$ cat src/rtl/branch_redirect_unit_pkg.sv
// Shared branch condition encoding and resolver state type; also consumed by the decoder.
package branch_redirect_unit_pkg;

    // opCond[3] inverts, opCond[2] compares against zero, opCond[1:0] selects the flag
    localparam logic [3:0] COND_F    = 4'b0000;
    localparam logic [3:0] COND_EQ   = 4'b0001;
    localparam logic [3:0] COND_LT   = 4'b0010;
    localparam logic [3:0] COND_LTE  = 4'b0011;
    localparam logic [3:0] COND_EQZ  = 4'b0101;
    localparam logic [3:0] COND_LTZ  = 4'b0110;
    localparam logic [3:0] COND_LTEZ = 4'b0111;
    localparam logic [3:0] COND_T    = 4'b1000;
    localparam logic [3:0] COND_NE   = 4'b1001;
    localparam logic [3:0] COND_GTE  = 4'b1010;
    localparam logic [3:0] COND_GT   = 4'b1011;
    localparam logic [3:0] COND_NEZ  = 4'b1101;
    localparam logic [3:0] COND_GTEZ = 4'b1110;
    localparam logic [3:0] COND_GTZ  = 4'b1111;

    localparam logic [1:0] SEL_NONE = 2'b00;
    localparam logic [1:0] SEL_EQ   = 2'b01;
    localparam logic [1:0] SEL_LT   = 2'b10;
    localparam logic [1:0] SEL_LTE  = 2'b11;

    typedef enum logic [1:0] {
        IDLE     = 2'd0,
        EVAL     = 2'd1,
        REDIRECT = 2'd2
    } brs_state_t;

    function automatic logic cond_uses_zero(input logic [3:0] op_cond);
        return op_cond[2];
    endfunction

endpackage

$ cat src/rtl/branch_redirect_unit_cond_eval.sv
// Combinational branch condition evaluator working from the A-B difference.
module branch_redirect_unit_cond_eval
    import branch_redirect_unit_pkg::*;
#(
    parameter int DBITS = 32
) (
    input  logic [3:0]       i_op_cond,
    input  logic [DBITS-1:0] i_diff,
    output logic             o_taken
);

    logic w_eq;
    logic w_lt;
    logic w_cond;

    // Sign bit only: signed overflow is intentionally not corrected
    assign w_eq = (i_diff == '0);
    assign w_lt = i_diff[DBITS-1];

    always_comb begin
        w_cond = 1'b0;
        case (i_op_cond[1:0])
            SEL_NONE: w_cond = 1'b0;
            SEL_EQ:   w_cond = w_eq;
            SEL_LT:   w_cond = w_lt;
            SEL_LTE:  w_cond = w_eq | w_lt;
            default:  w_cond = 1'b0;
        endcase
    end

    assign o_taken = i_op_cond[3] ? ~w_cond : w_cond;

endmodule

$ cat src/rtl/branch_redirect_unit.sv
// Execute-stage branch resolver: registers the compare difference, evaluates it,
// and drives a redirect/flush handshake to fetch on taken branches.
module branch_redirect_unit
    import branch_redirect_unit_pkg::*;
#(
    parameter int DBITS    = 32,
    parameter int PCBITS   = 32,
    parameter int IMMBITS  = 16,
    parameter int CNT_BITS = 16
) (
    input  logic                clk,
    input  logic                reset,
    input  logic                in_valid,
    output logic                in_ready,
    input  logic [3:0]          in_opCond,
    input  logic [DBITS-1:0]    in_a,
    input  logic [DBITS-1:0]    in_b,
    input  logic [PCBITS-1:0]   in_pc,
    input  logic [IMMBITS-1:0]  in_imm,
    input  logic                kill,
    output logic                res_valid,
    output logic                res_taken,
    output logic                redir_valid,
    input  logic                redir_ready,
    output logic [PCBITS-1:0]   redir_pc,
    output logic                flush_younger,
    output logic [CNT_BITS-1:0] branch_count,
    output logic [CNT_BITS-1:0] taken_count
);

    brs_state_t          r_state;
    brs_state_t          w_state_next;
    logic [DBITS-1:0]    r_diff;
    logic [3:0]          r_op_cond;
    logic [PCBITS-1:0]   r_target;
    logic                r_res_valid;
    logic                r_res_taken;
    logic                r_redir_valid;
    logic [PCBITS-1:0]   r_redir_pc;
    logic [CNT_BITS-1:0] r_branch_count;
    logic [CNT_BITS-1:0] r_taken_count;

    logic                w_accept;
    logic                w_resolve;
    logic                w_taken;
    logic [DBITS-1:0]    w_b_eff;
    logic [DBITS-1:0]    w_diff;
    logic [PCBITS-1:0]   w_imm_ext;
    logic [PCBITS-1:0]   w_target;

    assign w_b_eff   = cond_uses_zero(in_opCond) ? '0 : in_b;
    assign w_diff    = in_a - w_b_eff;
    assign w_imm_ext = {{(PCBITS-IMMBITS){in_imm[IMMBITS-1]}}, in_imm};
    assign w_target  = in_pc + PCBITS'(4) + (w_imm_ext << 2);

    branch_redirect_unit_cond_eval #(
        .DBITS (DBITS)
    ) u_cond_eval (
        .i_op_cond (r_op_cond),
        .i_diff    (r_diff),
        .o_taken   (w_taken)
    );

    always_comb begin
        w_state_next = r_state;
        in_ready     = 1'b0;
        w_accept     = 1'b0;
        w_resolve    = 1'b0;
        case (r_state)
            IDLE: begin
                in_ready = 1'b1;
                if (in_valid && !kill) begin
                    w_accept     = 1'b1;
                    w_state_next = EVAL;
                end
            end
            EVAL: begin
                if (kill) begin
                    w_state_next = IDLE;
                end else begin
                    w_resolve    = 1'b1;
                    w_state_next = w_taken ? REDIRECT : IDLE;
                end
            end
            REDIRECT: begin
                if (kill || redir_ready) begin
                    w_state_next = IDLE;
                end
            end
            default: w_state_next = IDLE;
        endcase
    end

    always_ff @(posedge clk or posedge reset) begin
        if (reset) begin
            r_state        <= IDLE;
            r_diff         <= '0;
            r_op_cond      <= '0;
            r_target       <= '0;
            r_res_valid    <= 1'b0;
            r_res_taken    <= 1'b0;
            r_redir_valid  <= 1'b0;
            r_redir_pc     <= '0;
            r_branch_count <= '0;
            r_taken_count  <= '0;
        end else begin
            r_state     <= w_state_next;
            r_res_valid <= w_resolve;
            if (w_accept) begin
                r_diff    <= w_diff;
                r_op_cond <= in_opCond;
                r_target  <= w_target;
            end
            if (w_resolve) begin
                r_res_taken <= w_taken;
                if (r_branch_count != {CNT_BITS{1'b1}}) begin
                    r_branch_count <= r_branch_count + CNT_BITS'(1);
                end
                if (w_taken) begin
                    r_redir_valid <= 1'b1;
                    r_redir_pc    <= r_target;
                    if (r_taken_count != {CNT_BITS{1'b1}}) begin
                        r_taken_count <= r_taken_count + CNT_BITS'(1);
                    end
                end
            end
            // A kill withdraws the request even if fetch accepts in the same cycle
            if (r_state == REDIRECT && (kill || redir_ready)) begin
                r_redir_valid <= 1'b0;
            end
        end
    end

    assign res_valid     = r_res_valid;
    assign res_taken     = r_res_taken;
    assign redir_valid   = r_redir_valid;
    assign redir_pc      = r_redir_pc;
    assign flush_younger = r_redir_valid & redir_ready & ~kill;
    assign branch_count  = r_branch_count;
    assign taken_count   = r_taken_count;

endmodule

$ cat config.mk
export PLATFORM = ihp-sg13g2
export DESIGN_NAME = branch_redirect_unit
export DESIGN_NICKNAME = d
export VERILOG_FILES = /design/src/rtl/branch_redirect_unit_pkg.sv /design/src/rtl/branch_redirect_unit_cond_eval.sv /design/src/rtl/branch_redirect_unit.sv
export SDC_FILE = /design/constraint.sdc
export NUM_CORES = 1
export LEC_CHECK = 0
export BUFFER_PORTS_ARGS = -buffer_cell sg13g2_buf_2
export CAP_MARGIN = 20
export CORE_MARGIN = 30
export CORE_UTILIZATION = 55
export DETAILED_ROUTE_END_ITERATION = 12
export PLACE_DENSITY = 0.81
export SYNTH_ARGS = -nofsm -noshare
export SYNTH_HDL_FRONTEND = slang
export SYNTH_HIERARCHICAL = 1
export SYNTH_SLANG_ARGS = --single-unit
$ cat constraint.sdc
create_clock -name clk -period 3.5 [get_ports clk]
set_input_delay 0.35 -clock clk [delete_from_list [all_inputs] [get_ports clk]]
set_output_delay 0.35 -clock clk [all_outputs]
set_load 0.005 [all_outputs]
Word level (Yosys, flattened, before mapping)
Cells that the tools add are included.
Widths: inputs -> output; s select.

cells by class
  shift-type cells = 0
  divide/modulo/power cells = 0
  mux-type cells = 16
  bitwise gates (word level) = 5
  order comparisons = 0
  equal/unequal tests = 9
  multipliers = 0
  reductions and logical operators = 14
  add/subtract/negate cells = 5

operator list
  operator               number
  $add 16x1->16 const B  2
  $add 32x3->32 const B  1
  $add 32x32->32         1
  $logic_not 32->1       1
  $mux 32                1
  $ne 16x16->1 const B   2
  $sub 32x32->32         1
  $mux 1                 9
  $mux 2                 4
  $reduce_and 2->1       4
  $eq 2x2->1 const B     3
  $pmux 2 s3             1
  $eq 2x1->1 const B     2
  $logic_not 2->1        2
  $ne 2x2->1 const B     2
  $pmux 1 s4             1
  $reduce_bool 2->1      2
  $reduce_and 3->1       1
  $and 1x1->1            2
  $logic_and 1x1->1      2
  $not 1->1              2
  $logic_not 1->1        1
  $logic_or 1x1->1       1
  $or 1x1->1             1

storage, ports and cells
  bits in latches = 0
  word-level logic and storage cells = 59
  output and inout bits = 69
  bits in read-only memories = 0
  bits in writable memories = 0
  bits of input ports = 121
  bits in registers = 137
  memories = 0

Logic depth before layout (Yosys ltp)
Gate-level depths: netlist of run 1.

  word-level depth = 8
  depth in mapped cells = 17

Cells and area by module
Netlist of run 1, hierarchy kept.

modules (own cells, without submodules)
  module                          seq. area each (µm²)  times used  area each (µm²)  cells an instance
  branch_redirect_unit            6711.5                1           18042.9          1248
  branch_redirect_unit_cond_eval  0.0                   1           226.8            18

Least setup slack after synthesis of run 1
OpenSTA, ideal clock, no wires.

  kind = in2reg
  start = input port in_pc[9]
  end = register r_target[26]
  data arrival time = 2003 ps
  stages = 13
  setup time = 122 ps
  buffers on the path = 0
  setup slack = 1375 ps
  path through = xnor2_1 mux2_1 a22oi_1 nor4_2 o21ai_1 nand3_1 a221oi_1 nor3_1 nor4_2 nand4_1 mux2_1 o21ai_1 mux2_1

between the ends
  cells in the longest elaborated chain, start to end = 2

ends and longest elaborated chain
  element               line                         RTL
  from (decl)           branch_redirect_unit.sv:18   input logic [PCBITS-1:0] in_pc,
  $add 32x3->32         branch_redirect_unit.sv:54   assign w_target = in_pc + PCBITS'(4) + (w_imm_ext << 2);
  $add 32x32->32        branch_redirect_unit.sv:54
  to (signal assigned)  branch_redirect_unit.sv:112  r_target <= w_target;
  to (decl)             branch_redirect_unit.sv:35   logic [PCBITS-1:0] r_target;

Every way passes these cells.
A chain may end at the register's enable or synchronous reset.

Worst setup path after layout of run 1
  start = input port in_opCond[2]
  end = register r_diff[31]

between the ends
  cells in the longest elaborated chain, start to end = 2

ends and longest elaborated chain
  element               line                         RTL
  from (decl)           branch_redirect_unit.sv:15   input logic [3:0] in_opCond,
  $mux 32               branch_redirect_unit.sv:51   assign w_b_eff = cond_uses_zero(in_opCond) ? '0 : in_b;
  $sub 32x32->32        branch_redirect_unit.sv:52   assign w_diff = in_a - w_b_eff;
  to (signal assigned)  branch_redirect_unit.sv:110  r_diff <= w_diff;
  to (decl)             branch_redirect_unit.sv:33   logic [DBITS-1:0] r_diff;

Every way passes these cells.

==> results of run 1 <==
[metrics by stage]
stage / instances / total power [mW] / utilization [%] / hold WS (ps) / cell area [um^2]
after floorplan: 1263 / 3.441 / - / 260.2 / 18210
after global placement: 1432 / 3.803 / 58.96 / 271.0 / 19410
after detailed placement: 1432 / 3.842 / 58.96 / 276.3 / 19410
after CTS: 1489 / 5.780 / 63.66 / 147.9 / 20960
after global routing: 1489 / 5.993 / 63.66 / 141.1 / 20960
final: 1489 / 5.757 / 63.66 / 154.4 / 20960
[sequential cells by signal (all words and copies together), names as in the netlist]
signal and cells:
res_valid 1, r_op_cond 3, res_taken 1, branch_count 16, redir_pc 32, taken_count 16, r_diff 32, redir_valid 1
r_state 2, r_target 32
[cells in the final DEF, fill, tap and decap left out, drive strengths merged, types with 17 or more instances in the layout]
cell type and count:
nand2 139, or2 23, nand4 24, xor2 29, xnor2 110, a22oi 35
a21o 20, nor3 33, inv 65, nand2b 34, a21oi 62, nand3 40
buf 319, dfrbpq 136, nor2b 41, and2 34, mux2 51, o21ai 151
a221oi 18, nor4 17, nor2 79
[routing by layer]
layer / track usage (%) / share of wire, % / vias up
Metal3: 13.91 / 44 / 286
Metal5: 0 / 0 / -
Metal1: - / - / 4861
Metal2: 22.45 / 52 / 4282
Metal4: 0.09675 / 4.0 / 0
[path summary, 6_finish.rpt]
kind	start	endpoint	slack [ps]	depth (start not counted)
worst max-delay path	in_opCond[2]	r_diff[31]	970	18
worst min-delay path	kill	r_state[1]	150	2
worst max register to register	r_diff[28]	redir_pc[28]	1440	9
worst min register to register	r_diff[26]	r_diff[26]	280	2
max in group asynchronous	reset	branch_count[1]	2280	6
min in group asynchronous	reset	r_target[18]	320	2
[power by group]
part           switching, mW  total (mW)  internal, mW
Combinational          0.498       0.985         0.486
Sequential             0.169        2.84          2.67
Clock                  0.571        1.93          1.36
Total                   1.24        5.76          4.52
[cell type report]
| type | instances | area, um^2 | area share (%) |
|---|---|---|---|
| clock buffers | 49 | 1504 | 7.177 |
| clock inverters | 8 | 43.55 | 0.2078 |
| inverters | 57 | 310.3 | 1.480 |
| multi-input cells | 969 | 10140 | 48.36 |
| flip-flops and latches | 136 | 6662 | 31.79 |
| repair buffers | 270 | 2302 | 10.99 |
==> summary.txt, run 1 <==
Status
  • Status: finished, violations left
  • Failing checks: fanout limit

Timing
  • Fin crit period: around 2500 ps
  • Max-fanout violation count: 1
  • Crit share post-route: just over 70%
  • Worst Skew: about 10 ps
  • Worst slew pin tran: about 540 ps
  • Post-route setup TNS: 0 ps
  • Final WS setup: 974.6 ps
  • Final setup viols: 0
  • Max_slew headroom: 78.50%
  • Final Hold Viols: 0
  • Fmax: 0.3960 GHz
  • Max-slew violations: 0
  • RSZ-0062 raised after global routing: no

Flow run
  • Max cap viols: 0

Die
  • Die area: 58530 um^2
  • Core area: 32920 um^2
  • Row count: 48
  • DIE WIDTH: 241.9 um
  • DIE HEIGHT: 241.9 um
  • Top Ports: between 150 and 200
  • Starting Density: 55.30%
  • Tapcell Cnt: 0

GRT
  • Vias in the first global route: 9389
  • Largest net degree at the start of global routing: 17
  • GRT Residual Overflow: 0
  • Initial antenna violation count: 0
  • Global-route wire length before repair: ~62000 um
  • Gr usage total: 8.888%

Final layout
  • Share of layout cells above drive strength 1: between 15 and 20%
  • Area delta synth->final: 15.12%
  • Fillers: roughly 1700
  • N_diodes: 0
  • NumNets Final: between 1500 and 2000

Detailed routing
  • Via count: 9429
  • Number of routed nets with antenna violations: 0
  • Starting DRT DRC Count: 579
  • Metal2 wire length: 20770 um
  • Via/cell ratio: around 6.3
  • DRT Pass-1 Iters: 5
  • Per-cell routed wire length: roughly 27 um
  • Drt total wl: ~40000 um
  • DRC Markers: 0
  • Routed length on Metal3: 17880 um
  • Metal4 WL post-DR: 1630 um

Clock network
  • Hold Buf Count CTS: 0
  • # resized after CTS: 0
  • CTS sink cnt: ~140
  • CTS tree: done
  • Number of buffers created by CTS: 49
  • Skew-Pair Late Insertion Delay: 370 ps
  • Clock input transition at the sequential cells of the worst setup and hold paths: 20 ps
  • Maximum clock path buffer count: 3
  • Post-CTS setup buffers: 0
  • CTS root buf: buf_8
  • Max H-tree Level: 5

Placed design
  • Gp weighted congestion: roughly 0.55
  • I/O Buffers: approximately 190
  • Post-DP HPWL: 32620 um
  • Pre-CTS WS: around 660 ps

Critical path
  • Max FO, Critical Path: 8
  • Worst path slowest cell: a221oi_1
  • Crit. End Element: flip-flop
  • Crit Path Class: in -> reg
  • Slowest stage delay, CP: about 220 ps
  • Critical Path AT: 2760 ps
  • Required time worst endpoint: 3730 ps
  • Most used cell, CP: buf_1
  • CP delay by family, top: compound AO/OA/AOI/OAI gates
  • CP startpoint kind: input pin
  • Buf/Inv on CP: 6
  • CP Cell Sequence: buf_2, buf_1, buf_1, buf_1, buf_1, buf_1, o21ai_1, o21ai_1, nand4_1, a221oi_1, o21ai_1, a21o_1, a221oi_1, or3_1, o21ai_1, a21oi_1, a21o_1, nand3_1

Power
  • P per Cell Area: around 270 nW/um^2
  • P_leak: 882.6 nW
  • Maximum vdd drop: roughly 6.6 mV

Logic synthesis
  • Synth Net Count: 1384
  • Gate Count Post-Synth: 1263
  • Mean Syn Cell Area: about 14 um^2
  • Synth warn: 4
  • Synthesized cell area: roughly 18000 um^2

Worst hold path
  • Hold WC Path Type: in -> reg
No activity file was read; power rests on OpenSTA's default activity.
==> run 2, diff against run 1 <==
ABC_AREA = 1   (was not set)
PLACE_DENSITY = 0.83   (was 0.81)
clock period = 2.59 ns   (was 3.5 ns; I/O delays follow)
==> run 2 against run 1 <==
Against the previous run:
- the flow still finishes with violations (fanout limit)
- clock skew is 4.4 ps lower
- sequential power is 34% higher
- via count is 22% lower
- sequential cell count stayed put
- utilization is 6.0 points higher
- die area is 13% lower
- clock-buffer cell count stayed put
- critical path depth is 18 higher
- non-clock buffer count is 12 higher
- worst setup slack worse by 740 ps
- sequential share of layout area is 3.7 points higher
- largest cell class unchanged
- largest power group unchanged
==> summary.txt, run 2 <==
Critical path
  • Reg2reg end: branch_count[9] (was redir_pc[28])
  • Reg-to-reg slack, setup: 440 ps (was 1440 ps)
  • CP startpoint kind: input pin (unchanged)
  • Critical Path Source: in_opCond[2] (unchanged)
  • Critical Path AT: 2600 ps (was 2760 ps)
  • Worst R2R Start: branch_count[0] (was r_diff[28])
  • Worst path slowest cell: o21ai_1 (was a221oi_1)
  • Required time worst endpoint: 2840 ps (was 3730 ps)
  • Most used cell, CP: nand2_2 (was buf_1)
  • Crit Path Class: in -> reg (unchanged)
  • Reg2Reg Depth: 16 (was 9)
  • Crit. End Element: flip-flop (unchanged)
  • Max FO, Critical Path: 6 (was 8)
  • Slowest stage delay, CP: 150 ps (was 220 ps)
  • Crit path to: r_diff[30] (was r_diff[31])

GRT
  • Vias in the first global route: 7538 (was 9389)
  • Gr usage total: 7.951% (was 8.888%)
  • Largest net degree at the start of global routing: 17 (unchanged)
  • Global-route wire length before repair: 47600 um (was 61510 um)
  • Initial antenna violation count: 0 (unchanged)
  • GRT Residual Overflow: 0 (unchanged)

Timing
  • Final Hold Viols: 0 (unchanged)
  • Fmax: 0.4251 GHz
  • Fin crit period: 2353 ps
  • Max-fanout violation count: 1 (unchanged)
  • Max-slew violations: 0 (unchanged)
  • Post-route setup TNS: 0 ps (unchanged)
  • Worst Skew: 5.509 ps (was 9.927 ps)
  • Max_slew headroom: 81.00% (was 78.50%)
  • Worst slew pin tran: 476.4 ps (was 539.1 ps)
  • Final setup viols: 0 (unchanged)
  • Crit share post-route: 90.83%

Final layout
  • Area delta synth->final: 23.52% (was 15.12%)
  • Most frequent cells in the layout: 194 x buf_2, 136 x dfrbpq_1, 133 x a21oi_1 (was 189 x buf_2, 151 x o21ai_1, 138 x nand2_1)
  • Commonest non-fill, non-tap cell in the layout: buf_2 (unchanged)
  • N_diodes: 0 (unchanged)
  • Share of layout cells above drive strength 1: 23.57% (was 16.86%)
  • NumNets Final: 1447 (was 1604)

Die
  • Top Ports: 190 (unchanged)
  • Tapcell Cnt: 0 (unchanged)
  • DIE HEIGHT: 226.2 um (was 241.9 um)
  • Starting Density: 56.41% (was 55.30%)
  • Row count: 43 (was 48)
  • Die area: 51140 um^2 (was 58530 um^2)
  • DIE WIDTH: 226.2 um (was 241.9 um)
  • Core area: 26920 um^2 (was 32920 um^2)

Logic synthesis
  • Synth Net Count: 1143 (was 1384)
  • Synthesized cell area: 15180 um^2 (was 18210 um^2)
  • Gate Count Post-Synth: 1022 (was 1263)
  • Synth warn: 4 (unchanged)
  • Mean Syn Cell Area: 14.86 um^2 (was 14.41 um^2)

Placed design
  • Gp weighted congestion: 0.5632 (was 0.5522)
  • Post-DP HPWL: 25530 um (was 32620 um)
  • I/O Buffers: 189 (unchanged)

Worst hold path
  • Hold WC Path Type: in -> reg (unchanged)

Clock network
  • CTS sink cnt: 136 (unchanged)
  • Max H-tree Level: 5 (unchanged)
  • Hold Buf Count CTS: 0 (unchanged)
  • Maximum clock path buffer count: 3 (unchanged)
  • Clock input transition at the sequential cells of the worst setup and hold paths: 30 ps (was 20 ps)
  • Number of buffers created by CTS: 49 (unchanged)
  • CTS root buf: buf_8 (unchanged)
  • Skew-Pair Late Insertion Delay: 360 ps (was 370 ps)
  • CTS tree: done (unchanged)

Detailed routing
  • Via count: 7361 (was 9429)
  • Via/cell ratio: 5.526 (was 6.332)
  • Per-cell routed wire length: 23.37 um (was 27.05 um)
  • DRT Pass-1 Iters: 4 (was 5)
  • Drt total wl: 31130 um (was 40280 um)
  • Number of routed nets with antenna violations: 0 (unchanged)
  • DRC Markers: 0 (unchanged)
  • Starting DRT DRC Count: 322 (was 579)

Power
  • NetSw: 1.627 mW (was 1.239 mW)
  • Logic pwr share: 16.7% (was 17.1%)
  • Sw Ratio: 21.16% (was 21.51%)
  • Pwr Total: 7.691 mW (was 5.757 mW)
  • Maximum vdd drop: 4.533 mV (was 6.560 mV)
  • P_leak: 635.8 nW (was 882.6 nW)
  • P per Cell Area: 410.1 nW/um^2 (was 274.7 nW/um^2)
  • Clock power share: 33.7% (was 33.5%)
  • Internal Power: 6.063 mW (was 4.517 mW)
  • Sequential share of power: 49.6% (was 49.4%)

Status
  • Failing checks: fanout limit (unchanged)
  • Status: finished, violations left (unchanged)

Flow run
  • Max cap viols: 0 (unchanged)
## run 2: cell type report
class	count	area (um^2)
clock inverter	8	43.55
sequential	136	6662
timing repair buffer	282	2399
inverter	101	566.1
multi-input combinational	756	7579
fill	1323	8163
clock buffer	49	1504
## run 2: worst min-delay path by stage
stage                             endpoint  depth (start not counted)             start  slack, ps
final                          r_target[1]                          2          in_pc[1]        100
after global routing           r_target[1]                          2          in_pc[1]         70
after CTS                      r_target[1]                          2          in_pc[1]         70
after detailed placement  branch_count[13]                          1  branch_count[13]        280
after global placement    branch_count[13]                          1  branch_count[13]        280
after floorplan               r_target[30]                          2      r_target[30]        270
## run 2: what timing repair did
action | in CTS | in global routing
gates resized for setup | 0 | 1
setup buffers | 0 | 4
setup endpoints to repair | 0 | 2
## run 2: routing by layer
layer   wire, um  part of all wire (%)  track usage [%]
Metal2     16680                    54            19.68
Metal3     13800                    44            12.85
Metal4       648                   2.1                0
Metal5         0                     0                0
## run 2: worst max-delay path: cells and delay by family
kind / cells / cell delay (ps)
compound gates: 2 / 280
buf+inv: 3 / 210
simple gates: 30 / 1700
xor+xnor: 1 / 130
## run 2: stage by stage
step                hold slack, ps  setup slack (ps)  std cells  instance area, um^2  utilization, %
floorplan                    270.8             157.6       1022                15180               -
finish                       95.77             237.4       1332                18750           69.67
CTS                          72.83             226.9       1328                18720           69.55
global route                 74.29            -10.41       1332                18750           69.67
global placement             277.1            -19.15       1271                17170           63.80
detailed placement           277.9            -153.2       1271                17170           63.80
## run 2: power by group through the flow
stage          logic, mW  registers, mW  clock network (mW)
2_1_floorplan      0.733           3.78                   0
3_3_place_gp        1.26           3.81                   0
3_5_place_dp        1.29           3.83                   0
4_1_cts             1.31           3.82                2.62
5_1_grt             1.43           3.87                2.72
6_report            1.28           3.81                2.59
==> run 3, diff against run 2 <==
ABC_AREA = not set   (was 1)
CORE_UTILIZATION = 25   (was 55)
PLACE_DENSITY = 0.43   (was 0.83)
==> run 3 against run 2 <==
Against the previous run:
- the flow still finishes with violations (fanout limit)
- fmax increased by 12%
- final cell count is 14% higher
- die area is 110% higher
- combinational power up 5%
- worst setup slack better by 250 ps
- utilization is 40 points lower
- largest power group unchanged
- highest routed layer is now Metal5
==> summary.txt, run 3 (synthesis gave the netlist of run 1 again) <==
Status
  • Status: finished, violations left (unchanged)
  • Failing checks: fanout limit (unchanged)

Placed design
  • I/O Buffers: 189 (unchanged)
  • Placed cell count: 1460 (was 1271)
  • Gp weighted congestion: 0.5297 (was 0.5632)
  • Post-DP HPWL: 37870 um (was 25530 um)

Timing
  • Final Hold Viols: 0 (unchanged)
  • Fin crit period: 2102 ps (was 2353 ps)
  • Crit share post-route: 81.15% (was 90.83%)
  • Hold slack: 41.60 ps (was 95.77 ps)
  • Fmax: 0.4758 GHz (was 0.4251 GHz)
  • Post-route setup TNS: 0 ps (unchanged)
  • Worst slew pin tran: 409.4 ps (was 476.4 ps)
  • Final setup viols: 0 (unchanged)
  • Max-slew violations: 0 (unchanged)
  • Max_slew headroom: 83.67% (was 81.00%)
  • Max-fanout violation count: 1 (unchanged)
  • RSZ-0062 raised after global routing: no
  • Worst Skew: 9.473 ps (was 5.509 ps)

Detailed routing
  • Via/cell ratio: 6.015 (was 5.526)
  • Via count: 9124 (was 7361)
  • Number of routed nets with antenna violations: 0 (unchanged)
  • Starting DRT DRC Count: 398 (was 322)
  • DRT Pass-1 Iters: 5 (was 4)
  • Drt total wl: 45570 um (was 31130 um)
  • Per-cell routed wire length: 30.04 um (was 23.37 um)
  • DRC Markers: 0 (unchanged)

Power
  • Pwr Total: 7.835 mW (was 7.691 mW)
  • P_leak: 3287 nW (was 635.8 nW)
  • P per Cell Area: 369.0 nW/um^2 (was 410.1 nW/um^2)
  • Maximum vdd drop: 6.324 mV (was 4.533 mV)

Critical path
  • Reg2Reg Depth: 8 (was 16)
  • Reg2reg end: redir_pc[15] (was branch_count[9])
  • Worst R2R Start: r_diff[7] (was branch_count[0])
  • Max FO, Critical Path: 5 (was 6)
  • Critical Path Source: in_pc[9] (was in_opCond[2])
  • CP startpoint kind: input pin (unchanged)
  • Reg-to-reg slack, setup: 580 ps (was 440 ps)
  • Required time worst endpoint: 2840 ps (about the same)
  • Crit. End Element: flip-flop (unchanged)
  • Crit Path Class: in -> reg (unchanged)
  • Critical Path AT: 2350 ps (was 2600 ps)

Final layout
  • N_diodes: 0 (unchanged)
  • Area delta synth->final: 16.64% (was 23.52%)
  • NumNets Final: 1632 (was 1447)
  • Most frequent cells in the layout: 193 x buf_2, 151 x o21ai_1, 138 x nand2_1 (was 194 x buf_2, 136 x dfrbpq_1, 133 x a21oi_1)
  • Commonest non-fill, non-tap cell in the layout: buf_2 (unchanged)
  • Share of layout cells above drive strength 1: 17.14% (was 23.57%)
  • Finished Layout Cells: 1517 (was 1332)
  • Layout Utilization: 29.38% (was 69.67%)

Die
  • Top Ports: 190 (unchanged)
  • Die area: 108800 um^2 (was 51140 um^2)
  • DIE HEIGHT: 329.9 um (was 226.2 um)
  • Row count: 71 (was 43)
  • Tapcell Cnt: 0 (unchanged)
  • Starting Density: 25.19% (was 56.41%)
  • Core area: 72270 um^2 (was 26920 um^2)
  • DIE WIDTH: 329.9 um (was 226.2 um)

Clock network
  • # resized after CTS: 0 (unchanged)
  • CTS root buf: buf_8 (unchanged)
  • CTS sink cnt: 136 (unchanged)
  • Skew-Pair Late Insertion Delay: 370 ps (was 360 ps)
  • Clock input transition at the sequential cells of the worst setup and hold paths: 30 ps (about the same)
  • Number of buffers created by CTS: 49 (unchanged)
  • CTS tree: done (unchanged)
  • Maximum clock path buffer count: 3 (unchanged)
  • Max H-tree Level: 5 (unchanged)
  • Post-CTS setup buffers: 0 (unchanged)
  • Hold Buf Count CTS: 0 (unchanged)

GRT
  • Gr usage total: 5.384% (was 7.951%)
  • GRT Residual Overflow: 0 (unchanged)
  • Vias in the first global route: 9666 (was 7538)
  • Initial antenna violation count: 0 (unchanged)
  • Largest net degree at the start of global routing: 17 (unchanged)
  • Global-route wire length before repair: 67490 um (was 47600 um)

Worst hold path
  • Hold_sp: kill (was in_pc[1])
  • Hold depth: 2 (unchanged)
  • Worst Hold End: r_state[1] (was r_target[1])
  • Hold WC Path Type: in -> reg (unchanged)

Flow run
  • Max cap viols: 0 (unchanged)
## run 3: cell count changes in the layout (fill, tap and decap cells not counted), sizes merged, moves of 23 or more
cell	previous run	this run
a21oi	135	62
a22oi	2	35
and2	7	34
inv	109	65
nand3	67	40
nor2	135	79
o21ai	29	151
or2	0	23
xnor2	67	110
## run 3: metal layers
metal   up-vias  GRT usage [%]  routed length, um
Metal1     4910              -                  -
Metal2     4137          12.93              24430
Metal3       75          8.984              20800
Metal4        2              0                320
Metal5        -              0                 13
## run 3: cell type report
cell class,instances,area (um^2)
clock buffer,49,1504
clock inverter,8,43.55
fill,4948,51030
inverter,57,312.1
multi-input combinational,969,10140
sequential,136,6662
timing repair buffer,298,2578
## run 3: stage by stage
| stage | setup slack (ps) | area [um^2] |
|---|---|---|
| floorplan | 556.3 | 18210 |
| global placement | 83.24 | 19690 |
| detailed placement | 68.41 | 19690 |
| CTS | 456.8 | 21240 |
| global route | 266.9 | 21240 |
| finish | 488.3 | 21240 |
## run 3: where the power goes
group / internal, mW / switching (mW) / total (mW)
combinational: 0.672 / 0.669 / 1.34
clock: 1.84 / 0.805 / 2.65
sequential: 3.61 / 0.236 / 3.85
total: 6.12 / 1.71 / 7.84
## run 3: how the worst max path moves through the flow
| stage | to | slack [ps] | cells past startpoint |
|---|---|---|---|
| 4_1_cts | redir_pc[31] | 460 | 8 |
| 2_1_floorplan | r_target[26] | 560 | 13 |
| 5_1_grt | r_target[26] | 270 | 14 |
| 6_report | r_target[26] | 490 | 14 |
| 3_3_place_gp | r_target[26] | 80 | 14 |
| 3_5_place_dp | r_target[26] | 70 | 14 |
## run 3: worst max-delay path: stages
cell      delay, ps
buf_2            80
xnor2_1         190
mux2_1          210
a22oi_1         110
nor4_2           60
o21ai_1         190
nand3_1         150
a221oi_1        260
or3_2           180
a221oi_1        120
buf_1           120
mux2_2          140
o21ai_1         140
mux2_1          120
